`config.mk`:
```
export PLATFORM = ihp-sg13g2
export DESIGN_NAME = register_4bit
export DESIGN_NICKNAME = d
export VERILOG_FILES = /design/src/rtl/register_4bit.sv
export SDC_FILE = /design/constraint.sdc
export NUM_CORES = 1
export LEC_CHECK = 0
export ABC_AREA = 1
export BUFFER_PORTS_ARGS = -buffer_cell sg13g2_buf_2
export CORE_AREA = 20 20 83 86
export DETAILED_ROUTE_END_ITERATION = 10
export DIE_AREA = 0 0 103 106
export SLEW_MARGIN = 30
export SYNTH_ARGS = -nofsm -noshare
export SYNTH_HDL_FRONTEND = slang
export SYNTH_SLANG_ARGS = --single-unit
```
`constraint.sdc`:
```
create_clock -name clk -period 1.3 [get_ports clk]
set_input_delay 0.39 -clock clk [delete_from_list [all_inputs] [get_ports clk]]
set_output_delay 0.39 -clock clk [all_outputs]
set_load 0.01 [all_outputs]
```
`src/rtl/register_4bit.sv`:
```
`default_nettype none
// ============================================================================
// Module      : register_4bit
// Description : Universal register with clear, load, inc/dec and serial shifts,
//               one operation per edge chosen by fixed priority.
// Revision    : 1.0 - initial release
// ============================================================================
module register_4bit #(
  parameter int WIDTH = 4
) (
  input  logic             clk,
  input  logic             rst,
  input  logic             cl,
  input  logic             ld,
  input  logic [WIDTH-1:0] in,
  input  logic             inc,
  input  logic             dec,
  input  logic             sr,
  input  logic             ir,
  input  logic             sl,
  input  logic             il,
  output logic [WIDTH-1:0] out
);

  localparam logic [WIDTH-1:0] c_zero = '0;
  localparam logic [WIDTH-1:0] c_one  = {{(WIDTH-1){1'b0}}, 1'b1};

  logic [WIDTH-1:0] r_q;
  logic [WIDTH-1:0] w_next;

  // Earlier branches win; later requests in the same cycle are dropped.
  always_comb begin
    w_next = r_q;
    if (cl)
      w_next = c_zero;
    else if (ld)
      w_next = in;
    else if (inc)
      w_next = r_q + c_one;
    else if (dec)
      w_next = r_q - c_one;
    else if (sr)
      w_next = {ir, r_q[WIDTH-1:1]};
    else if (sl)
      w_next = {r_q[WIDTH-2:0], il};
  end

  always_ff @(posedge clk) begin
    if (rst)
      r_q <= c_zero;
    else
      r_q <= w_next;
  end

  assign out = r_q;

endmodule
`default_nettype wire

```
# Word-level counts from Yosys, hierarchy flattened
# Index checks and enable logic that the tools add are counted.
# Widths: inputs -> output; s select.
# word_totals
reg_bits	4
inputBits	14
out_inout_bits	4
elab_cells	10
# classes
n_addsub	2
n_mux	5
n_reduce_logical	2
# op_table
operator	count
$mux 4	5
$reduce_bool 5->1	1
$add 4x1->4 const B	1
$sub 4x1->4 const B	1
$reduce_or 2->1	1

# Depth between registers and ports, before layout
# Gate-level depths: netlist of the first run.
# logic_depth
word_depth	5
mapped_depth	7
mapped_depth_nobuf	7

# Worst setup path before layout of the first run
# No wires, ideal clock.
# synth_path
path_type	input-to-reg
start	input dec
end	register r_q[0], in the netlist out[0]
setup_time_ps	121
arrival_time_ps	750
required_time_ps	1179
setup_slack_ps	429
path_stages	4
path_buffers	0
cell_sequence	nor2_2 -> nand3_1 -> a221oi_1 -> nor2_1
# synth_via
elab_chain_cells	3
word_cells_on_any_way	4
cone_classes	3 x mux; 1 x reduce/logical
# synth_rtl
element	line_no	text
start, declared	17	input logic dec,
$mux 4	40	else if (dec)
$mux 4	38	else if (inc)
$mux 4	36	else if (ld)
end signal, assigned	50	r_q <= c_zero;
end signal, assigned	52	r_q <= w_next;
end, declared	28	logic [WIDTH-1:0] r_q;
# Several ways; a longest one is shown, not always the timed one.
# A chain may end at the register's enable or synchronous reset.

# Worst setup path after layout of the first run
# layout_path
start	register r_q[0], in the netlist out[0]
end	output out[0]
# layout_lines
element	line_no	text
end, declared	22	output logic [WIDTH-1:0] out
# No word-level cell between the ends.

==> results of run 1 <==
power by group through the flow:
stage / logic [mW] / registers, mW / clock network (mW)
after floorplan: 0.0401 / 0.183 / 0
after global placement: 0.0736 / 0.182 / 0
after detailed placement: 0.0742 / 0.182 / 0
after CTS: 0.0745 / 0.181 / 0.0781
after global routing: 0.0857 / 0.181 / 0.0866
final: 0.0748 / 0.180 / 0.0763
cells in the mapped netlist:
cell type	number	area [um2]
sg13g2_a21oi_1	6	54.4
sg13g2_a21oi_2	2	29.0
sg13g2_a221oi_1	1	14.5
sg13g2_dfrbpq_1	4	196
sg13g2_inv_1	9	49.0
sg13g2_inv_2	1	7.26
sg13g2_nand2_1	18	131
sg13g2_nand2_2	3	32.7
sg13g2_nand2b_1	1	9.07
sg13g2_nand3_1	10	90.7
sg13g2_nand4_1	1	10.9
sg13g2_nor2_1	5	36.3
sg13g2_nor2_2	2	21.8
sg13g2_nor3_2	1	16.3
sg13g2_o21ai_1	4	36.3
sg13g2_tiehi	1	7.26
sg13g2_xnor2_1	2	29.0
per-stage QoR:
step	area (um2)	worst slack, ps	cells
global route	989	216	96
floorplan	793	429	74
detailed placement	962	273	93
CTS	989	263	96
global placement	962	258	93
finish	989	272	96
routing by layer:
layer	up-vias	track usage, %
Metal1	281	-
Metal2	225	7.54
Metal3	5	4.18
Metal4	0	0
Metal5	-	0
worst reg2reg max path, delay by kind of cell, from the launching register on:
family,cells,stage delay [ps]
buf+inv,1,160
simple gates,5,350
compound gates,1,60
flops,1,220
final cells by class:
class	count	area [um2]	area share [%]
sequential	4	196	19.8
inverter	10	56.2	5.69
timing repair buffer	19	169	17.1
clock buffer	3	27.2	2.75
multi-input combinational	56	512	51.7
tie	4	29.0	2.94
logic make-up (layout without fill, tap and decap cells):
family / after synthesis / count (layout) / synth area share [%]
other: 1 / 4 / 0.941
flip-flops: 4 / 4 / 25.4
AO/OA/AOI/OAI: 13 / 13 / 17.4
buffers and inverters: 10 / 32 / 7.29
XOR/XNOR: 2 / 2 / 3.76
AND/OR/NAND/NOR: 41 / 41 / 45.2
path summary, 6_finish.rpt:
path	end	slack [ps]	cells past startpoint
hold / removal	out[3]$_SDFFE_PP0P_	430	2
hold reg to reg	out[3]$_SDFFE_PP0P_	430	2
setup / recovery	out[0]	270	2
setup reg to reg	out[2]$_SDFFE_PP0P_	400	7
layout by cell type (no fill, tap or decap), drive strengths merged:
master   n
nand3   10
a221oi   1
dfrbpq   4
nor2     7
nand2b   1
tiehi    4
inv     10
nand4    1
nor3     1
a21oi    8
o21ai    4
xnor2    2
buf     22
nand2   21
==> impl_results.rst, run 1 <==
.. list-table::
   :header-rows: 1

   * - Metric
     - Value
   * - Outcome
     - completed
   * - Transition time at the pin with the least slew margin
     - between 100 and 150 ps
   * - Pins over their fanout limit
     - 0
   * - Final estimated routing congestion in global placement
     - between 0.5 and 0.6
   * - Share of the clock period used by the worst path after layout
     - 79.0%
   * - Number of levels the H-tree was split into
     - 1
   * - Period minus WS final
     - 1030 ps
   * - Post_cts resized
     - 0
   * - Relative area change from synthesis to final layout
     - 28.2%
   * - Sequential fraction of the synthesis area
     - 25.4%
   * - Element type at the critical path start
     - register
   * - Vias per cell
     - 5.32
   * - Root buf cell
     - sg13g2_buf_2
   * - Maximum clock path buffer count
     - 2
   * - Internal power
     - between 0.2 and 0.3 mW
   * - Crit path DAT
     - about 640 ps
   * - Congestion Overflow GR
     - 0
   * - Sum of Metal3 wire segment lengths after detailed routing
     - 775 um
   * - Sw power
     - a little under 0.08 mW
   * - Max FO, Critical Path
     - 6
   * - Bufs and invs on worst path
     - 2
   * - Summed instance area of the synthesized netlist
     - slightly below 800 um2
   * - Clock-pin slew on the worst setup and hold paths
     - ~30 ps
   * - Detailed router's first-iteration violation count
     - 36
   * - Pin count of the biggest net entering global routing
     - 9
   * - Startpoint of the most critical hold path
     - out[3]$_SDFFE_PP0P_
   * - Final Hold Viols
     - 0
   * - Initial antenna violation count
     - 0
   * - Final setup viols
     - 0
   * - Clk network pwr share
     - between 20% and 30%
   * - TritonCTS clock tree
     - done
   * - Hold Buf Count CTS
     - 0
   * - Share of power burned in combinational logic
     - 22.6%
   * - Sw frac
     - between 20% and 30%
   * - Number of pins with negative max-slew slack in the final report
     - 0
   * - Die Footprint
     - roughly 11,000 um2
   * - Floorplan Core Area
     - about 3800 um2
   * - Start point of the critical path
     - out[0]$_SDFFE_PP0P_
   * - Worst setup EP type
     - output port
   * - Clock skew
     - between 1.5 and 2 ps
   * - Worst-Skew Late Latency
     - ~140 ps
   * - Mean area per synthesized cell
     - 10.9 um2
   * - Final ANT Viol Nets
     - 0
   * - Critical path required time
     - roughly 910 ps
   * - Number of register bits inferred by synthesis
     - 4
   * - Half-perimeter wire length of the detailed placement result
     - around 1.6 mm
   * - Critical path's largest stage delay
     - approximately 220 ps
   * - Count of yosys warnings during synthesis
     - 1
   * - Total Metal4 wirelength after detailed routing
     - 18 um
   * - Largest register FFs
     - 4
   * - Sequential Power Share
     - a little over half
   * - Router iterations before antenna repair
     - 3
   * - Cells along the critical path
     - buf_1, buf_2
   * - DRC violation count after routing
     - 0
   * - Total design power
     - 0.331 mW
   * - Number of buffers added on ports
     - 17
   * - Net total in the final layout
     - between 100 and 150
   * - RSZ-0062 raised after global routing
     - no
   * - Via count of the first global-routing pass
     - 547
   * - Antenna cells
     - 0
   * - Io pins
     - 18
   * - Remaining max-slew budget at the tightest pin
     - a little over nine tenths
   * - Starting density of the core
     - roughly 20%
   * - Number of tapcells
     - 0
   * - Post-CTS Repair Setup Buffers
     - 0
   * - Path type of the worst min-delay path
     - reg -> reg
   * - CTS sink count
     - 4
   * - WL/cell
     - 19.8 um
   * - P per Cell Area
     - roughly 340 nW/um2
   * - Category of cells accounting for the largest share of critical-path delay
     - buffers and inverters
   * - Start of the worst register-to-register path
     - out[0]$_SDFFE_PP0P_
   * - Total Routing Usage GR
     - 2.80%
   * - Fraction of final layout cells sized beyond drive strength 1
     - ~30%
   * - Maximum clock rate
     - ~970 MHz
   * - Wire length of the first global-routing pass
     - 3.30 mm
   * - Max-cap violation count
     - 0
   * - Post-Route WL
     - roughly 1.9 mm
   * - Setup TNS
     - 0 ps
   * - Core utilization of the finished layout
     - 26.2%
   * - Number of rows created at floorplan
     - 16
   * - Die X
     - ~100 um
   * - Leakage power figure
     - 173 nW
   * - VDD IR max
     - about 0.0027 V
   * - CP max-delay cell
     - sg13g2_dfrbpq_1
   * - Uppermost layer routed
     - Metal4
   * - Total CTS buffers
     - 3
   * - Vias after detailed routing
     - 511
   * - Die Y-Extent
     - 106 um
   * - Number of instances in the synthesized netlist
     - 71
   * - Layout fillers
     - 289
   * - Worst-case hold slack
     - about 430 ps
   * - Worst Path Class, Setup
     - reg -> out
   * - Count of different cell masters after synthesis
     - 17
   * - Metal2 wire length
     - approximately 1.1 mm
Power figures use the tool's default switching activity.
==> run 2: changes to the inputs <==
Clock period 1.3 ns to 0.89 ns, I/O delays scaled along.
==> run 2 against run 1 <==
Core utilization grew 0.82 points. Final area increased by 3.1%. Global-route usage down 0.13 points. Via count shrank 0.39%. Sequential share of layout area shrank 0.066 points. Clock power rose by 45%. Wire length is 0.52% higher. Register-to-register slack worse by 320 ps. Setup slack lost 220 ps. Critical endpoint is now out[1]. Highest routed layer unchanged.
==> impl_results.rst, run 2 (synthesis gave the netlist of run 1 again) <==
.. list-table::
   :header-rows: 1

   * - Metric
     - Value
   * - Most common library cell in the layout ignoring fill and taps
     - sg13g2_buf_2
   * - Critical path required time
     - 620 ps (-290 ps)
   * - Clk network pwr share
     - 22.7% (-0.3 points)
   * - P per Cell Area
     - 480 nW/um2 (+43%)
   * - Root buf cell
     - sg13g2_buf_2
   * - DRC violation count after routing
     - 0 (unchanged)
   * - Net total in the final layout
     - 115 (+2.7%)
   * - Worst setup EP type
     - output port
   * - Remaining max-slew budget at the tightest pin
     - 93.1% (-0.95 points)
   * - Detailed router's first-iteration violation count
     - 44 (+22%)
   * - Vias per cell
     - 5.14 (-3.4%)
   * - Worst-Skew Late Latency
     - 140 ps (about the same)
   * - Sequential Power Share
     - 54.5% (about the same)
   * - Maximum clock rate
     - 1200 MHz
   * - Element type at the critical path start
     - register
   * - Floorplan Core Area
     - 3770 um2 (unchanged)
   * - Setup TNS
     - 0 ps (unchanged)
   * - Leakage power figure
     - 173 nW (-0.29%)
   * - Max FO, Critical Path
     - 8 (+2)
   * - Pins over their fanout limit
     - 0 (unchanged)
   * - Half-perimeter wire length of the detailed placement result
     - 1.65 mm (+3.0%)
   * - Via count of the first global-routing pass
     - 542 (-0.91%)
   * - Post-CTS Repair Setup Buffers
     - 0 (unchanged)
   * - Die Y-Extent
     - 106 um (unchanged)
   * - Hold Buf Count CTS
     - 0 (unchanged)
   * - Post_cts resized
     - 1 (+1)
   * - Largest register FFs
     - 4 (unchanged)
   * - Worst-case hold slack
     - 343 ps (-89.4 ps)
   * - Clock skew
     - 2.65 ps (+1.12 ps)
   * - Router iterations before antenna repair
     - 4 (+1)
   * - RSZ-0062 raised after global routing
     - no
   * - Most frequent cells in the layout
     - sg13g2_buf_2, sg13g2_nand2_1, sg13g2_nand3_1
   * - WL/cell
     - 19.3 um (-2.5%)
   * - Number of rows created at floorplan
     - 16 (unchanged)
   * - Initial antenna violation count
     - 0 (unchanged)
   * - Final estimated routing congestion in global placement
     - 0.511 (+0.95%)
   * - Total design power
     - 0.489 mW (+48%)
   * - Fraction of final layout cells sized beyond drive strength 1
     - 34.3% (+4.1 points)
   * - Relative area change from synthesis to final layout
     - 32.2%
   * - Crit path DAT
     - 570 ps (-70 ps)
   * - Sw frac
     - 23.8% (-0.19 points)
   * - Transition time at the pin with the least slew margin
     - 173 ps (+23.7 ps)
   * - Period minus WS final
     - roughly 830 ps
   * - Vias after detailed routing
     - 509 (-0.39%)
   * - CTS sink count
     - 4 (unchanged)
   * - Pin count of the biggest net entering global routing
     - 9 (unchanged)
   * - Number of buffers added on ports
     - 17 (unchanged)
   * - Congestion Overflow GR
     - 0 (unchanged)
   * - Number of tapcells
     - 0 (unchanged)
   * - Share of the clock period used by the worst path after layout
     - between 90% and 100%
   * - Starting density of the core
     - 20.4% (unchanged)
   * - Final setup viols
     - 0 (unchanged)
   * - Clock-pin slew on the worst setup and hold paths
     - 30 ps (about the same)
   * - Total CTS buffers
     - 3 (unchanged)
   * - VDD IR max
     - 0.00157 V (-42%)
   * - Number of pins with negative max-slew slack in the final report
     - 0 (unchanged)
   * - Share of power burned in combinational logic
     - 22.8% (+0.2 points)
   * - Final Hold Viols
     - 0 (unchanged)
   * - Internal power
     - 0.373 mW (+48%)
   * - Wire length of the first global-routing pass
     - 3.20 mm (-3.1%)
   * - Layout fillers
     - 281 (-2.8%)
   * - Worst Path Class, Setup
     - reg -> out
   * - Number of levels the H-tree was split into
     - 1 (unchanged)
   * - Io pins
     - 18 (unchanged)
   * - Die X
     - 103 um (unchanged)
   * - Die Footprint
     - 10,900 um2 (unchanged)
   * - Sw power
     - 0.116 mW (+46%)
   * - TritonCTS clock tree
     - done
   * - Antenna cells
     - 0 (unchanged)
   * - Max-cap violation count
     - 0 (unchanged)
   * - Outcome
     - completed
   * - Final ANT Viol Nets
     - 0 (unchanged)
   * - Total Routing Usage GR
     - 2.68% (-0.13 points)
   * - Post-Route WL
     - 1.92 mm (+0.52%)
   * - Maximum clock path buffer count
     - 2 (unchanged)
   * - Path type of the worst min-delay path
     - in -> reg
   * - Core utilization of the finished layout
     - 27.0% (+0.82 points)
run 2: area by class of cell:
class | count | area, um2 | share of cell area, %
multi-input cells | 56 | 512 | 50.2
flip-flops and latches | 4 | 201 | 19.8
inverters | 10 | 58.1 | 5.69
clock buffers | 3 | 27.2 | 2.67
tie cells | 4 | 29.0 | 2.85
repair buffers | 22 | 192 | 18.9
run 2: critical path: stages (launching register included):
cell and delay [ps]:
sg13g2_dfrbpq_2 240, sg13g2_buf_1 110, sg13g2_buf_2 90
run 2: power by group through the flow:
stage	Clock [mW]	Combinational [mW]	Sequential (mW)
CTS	0.115	0.111	0.265
global route	0.129	0.128	0.267
detailed placement	0	0.111	0.266
floorplan	0	0.0585	0.267
finish	0.111	0.112	0.267
global placement	0	0.110	0.266
run 2: routing by layer:
layer	global-route usage (%)	share of wire (%)	wire length, um	vias up
Metal1	-	-	-	287
Metal2	7.68	60	1150	218
Metal4	0	0.63	12	0
Metal3	3.65	39	750	4
Metal5	0	0	0	-
run 2: path summary, 6_finish.rpt:
kind	start	to	slack, ps	cells after the start
worst min-delay path	cl	out[1]$_SDFFE_PP0P_	340	4
worst max register to register	out[1]$_SDFFE_PP0P_	out[3]$_SDFFE_PP0P_	80	6
worst max-delay path	out[1]$_SDFFE_PP0P_	out[1]	60	2
worst min register to register	out[3]$_SDFFE_PP0P_	out[3]$_SDFFE_PP0P_	420	2
run 2: metrics by stage:
step	instance area, um2	instances	setup WS [ps]
floorplan	793	74	95.5
global placement	985	96	-12.0
detailed placement	985	96	-6.24
CTS	1010	99	7.74
global route	1020	99	20.0
finish	1020	99	55.0
==> run 3: changes to the inputs <==
--- a/config.mk
+++ b/config.mk
@@ -12,2 +12,3 @@
 export DIE_AREA = 0 0 103 106
+export PLACE_DENSITY_LB_ADDON = 0.08
 export SLEW_MARGIN = 30
==> constraint.sdc (replaced) <==
create_clock -name clk -period 0.89 [get_ports clk]
set_input_delay 0.2225 -clock clk [delete_from_list [all_inputs] [get_ports clk]]
set_output_delay 0.2225 -clock clk [all_outputs]
set_load 0.01 [all_outputs]
==> run 3 against run 2 <==
Clock power increased by 5%. Die area unchanged. Register-to-register slack about the same. Critical path type is now reg -> reg. Largest power group unchanged. Highest routed layer unchanged.
==> impl_results.rst, run 3 (synthesis gave the netlist of run 1 again) <==
.. list-table::
   :header-rows: 1

   * - Metric
     - Value
   * - Number of levels the H-tree was split into
     - 1 (unchanged)
   * - Worst-case hold slack
     - 291 ps (-52.2 ps)
   * - Maximum clock rate
     - 1260 MHz (+4.9%)
   * - VDD IR max
     - 0.00276 V (+75%)
   * - Cell count after placement
     - 98 (+2.1%)
   * - RSZ-0062 raised after global routing
     - yes
   * - Share of the clock period used by the worst path after layout
     - 89.5% (-4.4 points)
   * - Via count of the first global-routing pass
     - 609 (+12%)
   * - Transition time at the pin with the least slew margin
     - 163 ps (-10.7 ps)
   * - Number of rows created at floorplan
     - 16 (unchanged)
   * - Total design power
     - 0.498 mW (+1.8%)
   * - Fin cells
     - 103 (+4.0%)
   * - Wire length of the first global-routing pass
     - 3.41 mm (+6.5%)
   * - Number of tapcells
     - 0 (unchanged)
   * - Crit path DAT
     - 810 ps (+240 ps)
   * - Post-Route WL
     - 2.12 mm (+11%)
   * - Worst setup EP type
     - register
   * - Die Footprint
     - 10,900 um2 (unchanged)
   * - TritonCTS clock tree
     - done
   * - Leakage power figure
     - 169 nW (-2.0%)
   * - Antenna cells
     - 0 (unchanged)
   * - Initial antenna violation count
     - 0 (unchanged)
   * - Vias after detailed routing
     - 539 (+5.9%)
   * - Remaining max-slew budget at the tightest pin
     - 93.5% (+0.43 points)
   * - Congestion Overflow GR
     - 0 (unchanged)
   * - Die X
     - 103 um (unchanged)
   * - Starting density of the core
     - 20.4% (unchanged)
   * - Critical path required time
     - 910 ps (+290 ps)
   * - Final Hold Viols
     - 0 (unchanged)
   * - Element type at the critical path start
     - register
   * - Total Routing Usage GR
     - 2.88% (+0.20 points)
   * - Half-perimeter wire length of the detailed placement result
     - 1.74 mm (+5.3%)
   * - Most common library cell in the layout ignoring fill and taps
     - sg13g2_buf_2
   * - Total CTS buffers
     - 3 (unchanged)
   * - Hold Buf Count CTS
     - 0 (unchanged)
   * - DRC violation count after routing
     - 0 (unchanged)
   * - Max FO, Critical Path
     - 8 (unchanged)
   * - Pin count of the biggest net entering global routing
     - 9 (unchanged)
   * - WL/cell
     - 20.6 um (+6.5%)
   * - Number of buffers added on ports
     - 17 (unchanged)
   * - Worst-Skew Late Latency
     - 140 ps (about the same)
   * - Die Y-Extent
     - 106 um (unchanged)
   * - Io pins
     - 18 (unchanged)
   * - Root buf cell
     - sg13g2_buf_2
   * - Outcome
     - completed
   * - Router iterations before antenna repair
     - 4 (unchanged)
   * - Final ANT Viol Nets
     - 0 (unchanged)
   * - Path type of the worst min-delay path
     - in -> reg
   * - P per Cell Area
     - 475 nW/um2 (-1.0%)
   * - Net total in the final layout
     - 119 (+3.5%)
   * - Final setup viols
     - 0 (unchanged)
   * - Fraction of final layout cells sized beyond drive strength 1
     - 33.0% (-1.3 points)
   * - Worst Path Class, Setup
     - reg -> reg
   * - Most frequent cells in the layout
     - sg13g2_buf_2, sg13g2_nand2_1, sg13g2_nand3_1
   * - CTS sink count
     - 4 (unchanged)
   * - Vias per cell
     - 5.23 (+1.8%)
   * - Number of pins with negative max-slew slack in the final report
     - 0 (unchanged)
   * - Max-cap violation count
     - 0 (unchanged)
   * - Detailed router's first-iteration violation count
     - 9 (-80%)
   * - Period minus WS final
     - 796 ps (-38.8 ps)
   * - Floorplan Core Area
     - 3770 um2 (unchanged)
   * - Relative area change from synthesis to final layout
     - 36.0%
   * - Clock-pin slew on the worst setup and hold paths
     - 30 ps (about the same)
   * - Maximum clock path buffer count
     - 2 (unchanged)
   * - Clock skew
     - 2.47 ps (-0.182 ps)
   * - Largest register FFs
     - 4 (unchanged)
   * - Pins over their fanout limit
     - 0 (unchanged)
   * - Final estimated routing congestion in global placement
     - 0.523 (+2.3%)
-- run 3: cell types whose count changed in the layout (fill, tap and decap cells not counted), sizes merged --
cell  change
buf       +4
-- run 3: metrics by stage --
stage / cell area, um2 / setup slack [ps] / util [%] / setup TNS [ps]
2_1_floorplan: 793 / 95.5 / - / 0
3_3_place_gp: 1000 / -22.1 / 26.5 / -26.5
3_5_place_dp: 1000 / -9.18 / 26.5 / -17.9
4_1_cts: 1030 / 16.2 / 27.3 / 0
5_1_grt: 1050 / -5.36 / 27.8 / -5.36
6_report: 1050 / 93.9 / 27.8 / 0
-- run 3: per-layer routing --
metal   up-vias  track usage [%]  wire length [um]
Metal4        0                0                28
Metal5        -                0                 0
Metal2      238             6.21              1040
Metal1      296                -                 -
Metal3        5             5.40              1050
-- run 3: path summary, 6_finish.rpt --
path	start	endpoint	slack, ps	depth (start not counted)
worst max-delay path	out[0]$_SDFFE_PP0P_	out[2]$_SDFFE_PP0P_	90	6
worst min-delay path	cl	out[1]$_SDFFE_PP0P_	290	4
worst max register to register	out[0]$_SDFFE_PP0P_	out[2]$_SDFFE_PP0P_	90	6
worst min register to register	out[0]$_SDFFE_PP0P_	out[0]$_SDFFE_PP0P_	400	2
-- run 3: critical path: stages, from the launching register on --
cell             delay, ps
sg13g2_dfrbpq_2        220
sg13g2_nor2_2          110
sg13g2_xnor2_1         110
sg13g2_nand2_1          60
sg13g2_nand3_1          50
sg13g2_nand2_2          60
sg13g2_a21oi_2          60
-- run 3: cell type report --
class / count / area, um2
Clock buffer: 3 / 27.2
Fill cell: 292 / 2730
Inverter: 10 / 58.1
Multi-Input combinational cell: 56 / 512
Sequential cell: 4 / 201
Tie cell: 4 / 29.0
Timing Repair Buffer: 26 / 221
-- run 3: repair_timing --
item | in CTS | in global routing
setup buffers | 0 | 2
gates resized for setup | 1 | 3
setup endpoints to repair | 1 | 6
gates cloned | 0 | 0
-- run 3: report_power, final --
| part | switching (mW) | internal (mW) | total (mW) |
|---|---|---|---|
| sequential | 0.0106 | 0.257 | 0.267 |
| clock | 0.0499 | 0.0658 | 0.116 |
| combinational | 0.0619 | 0.0529 | 0.115 |
| total | 0.122 | 0.375 | 0.498 |
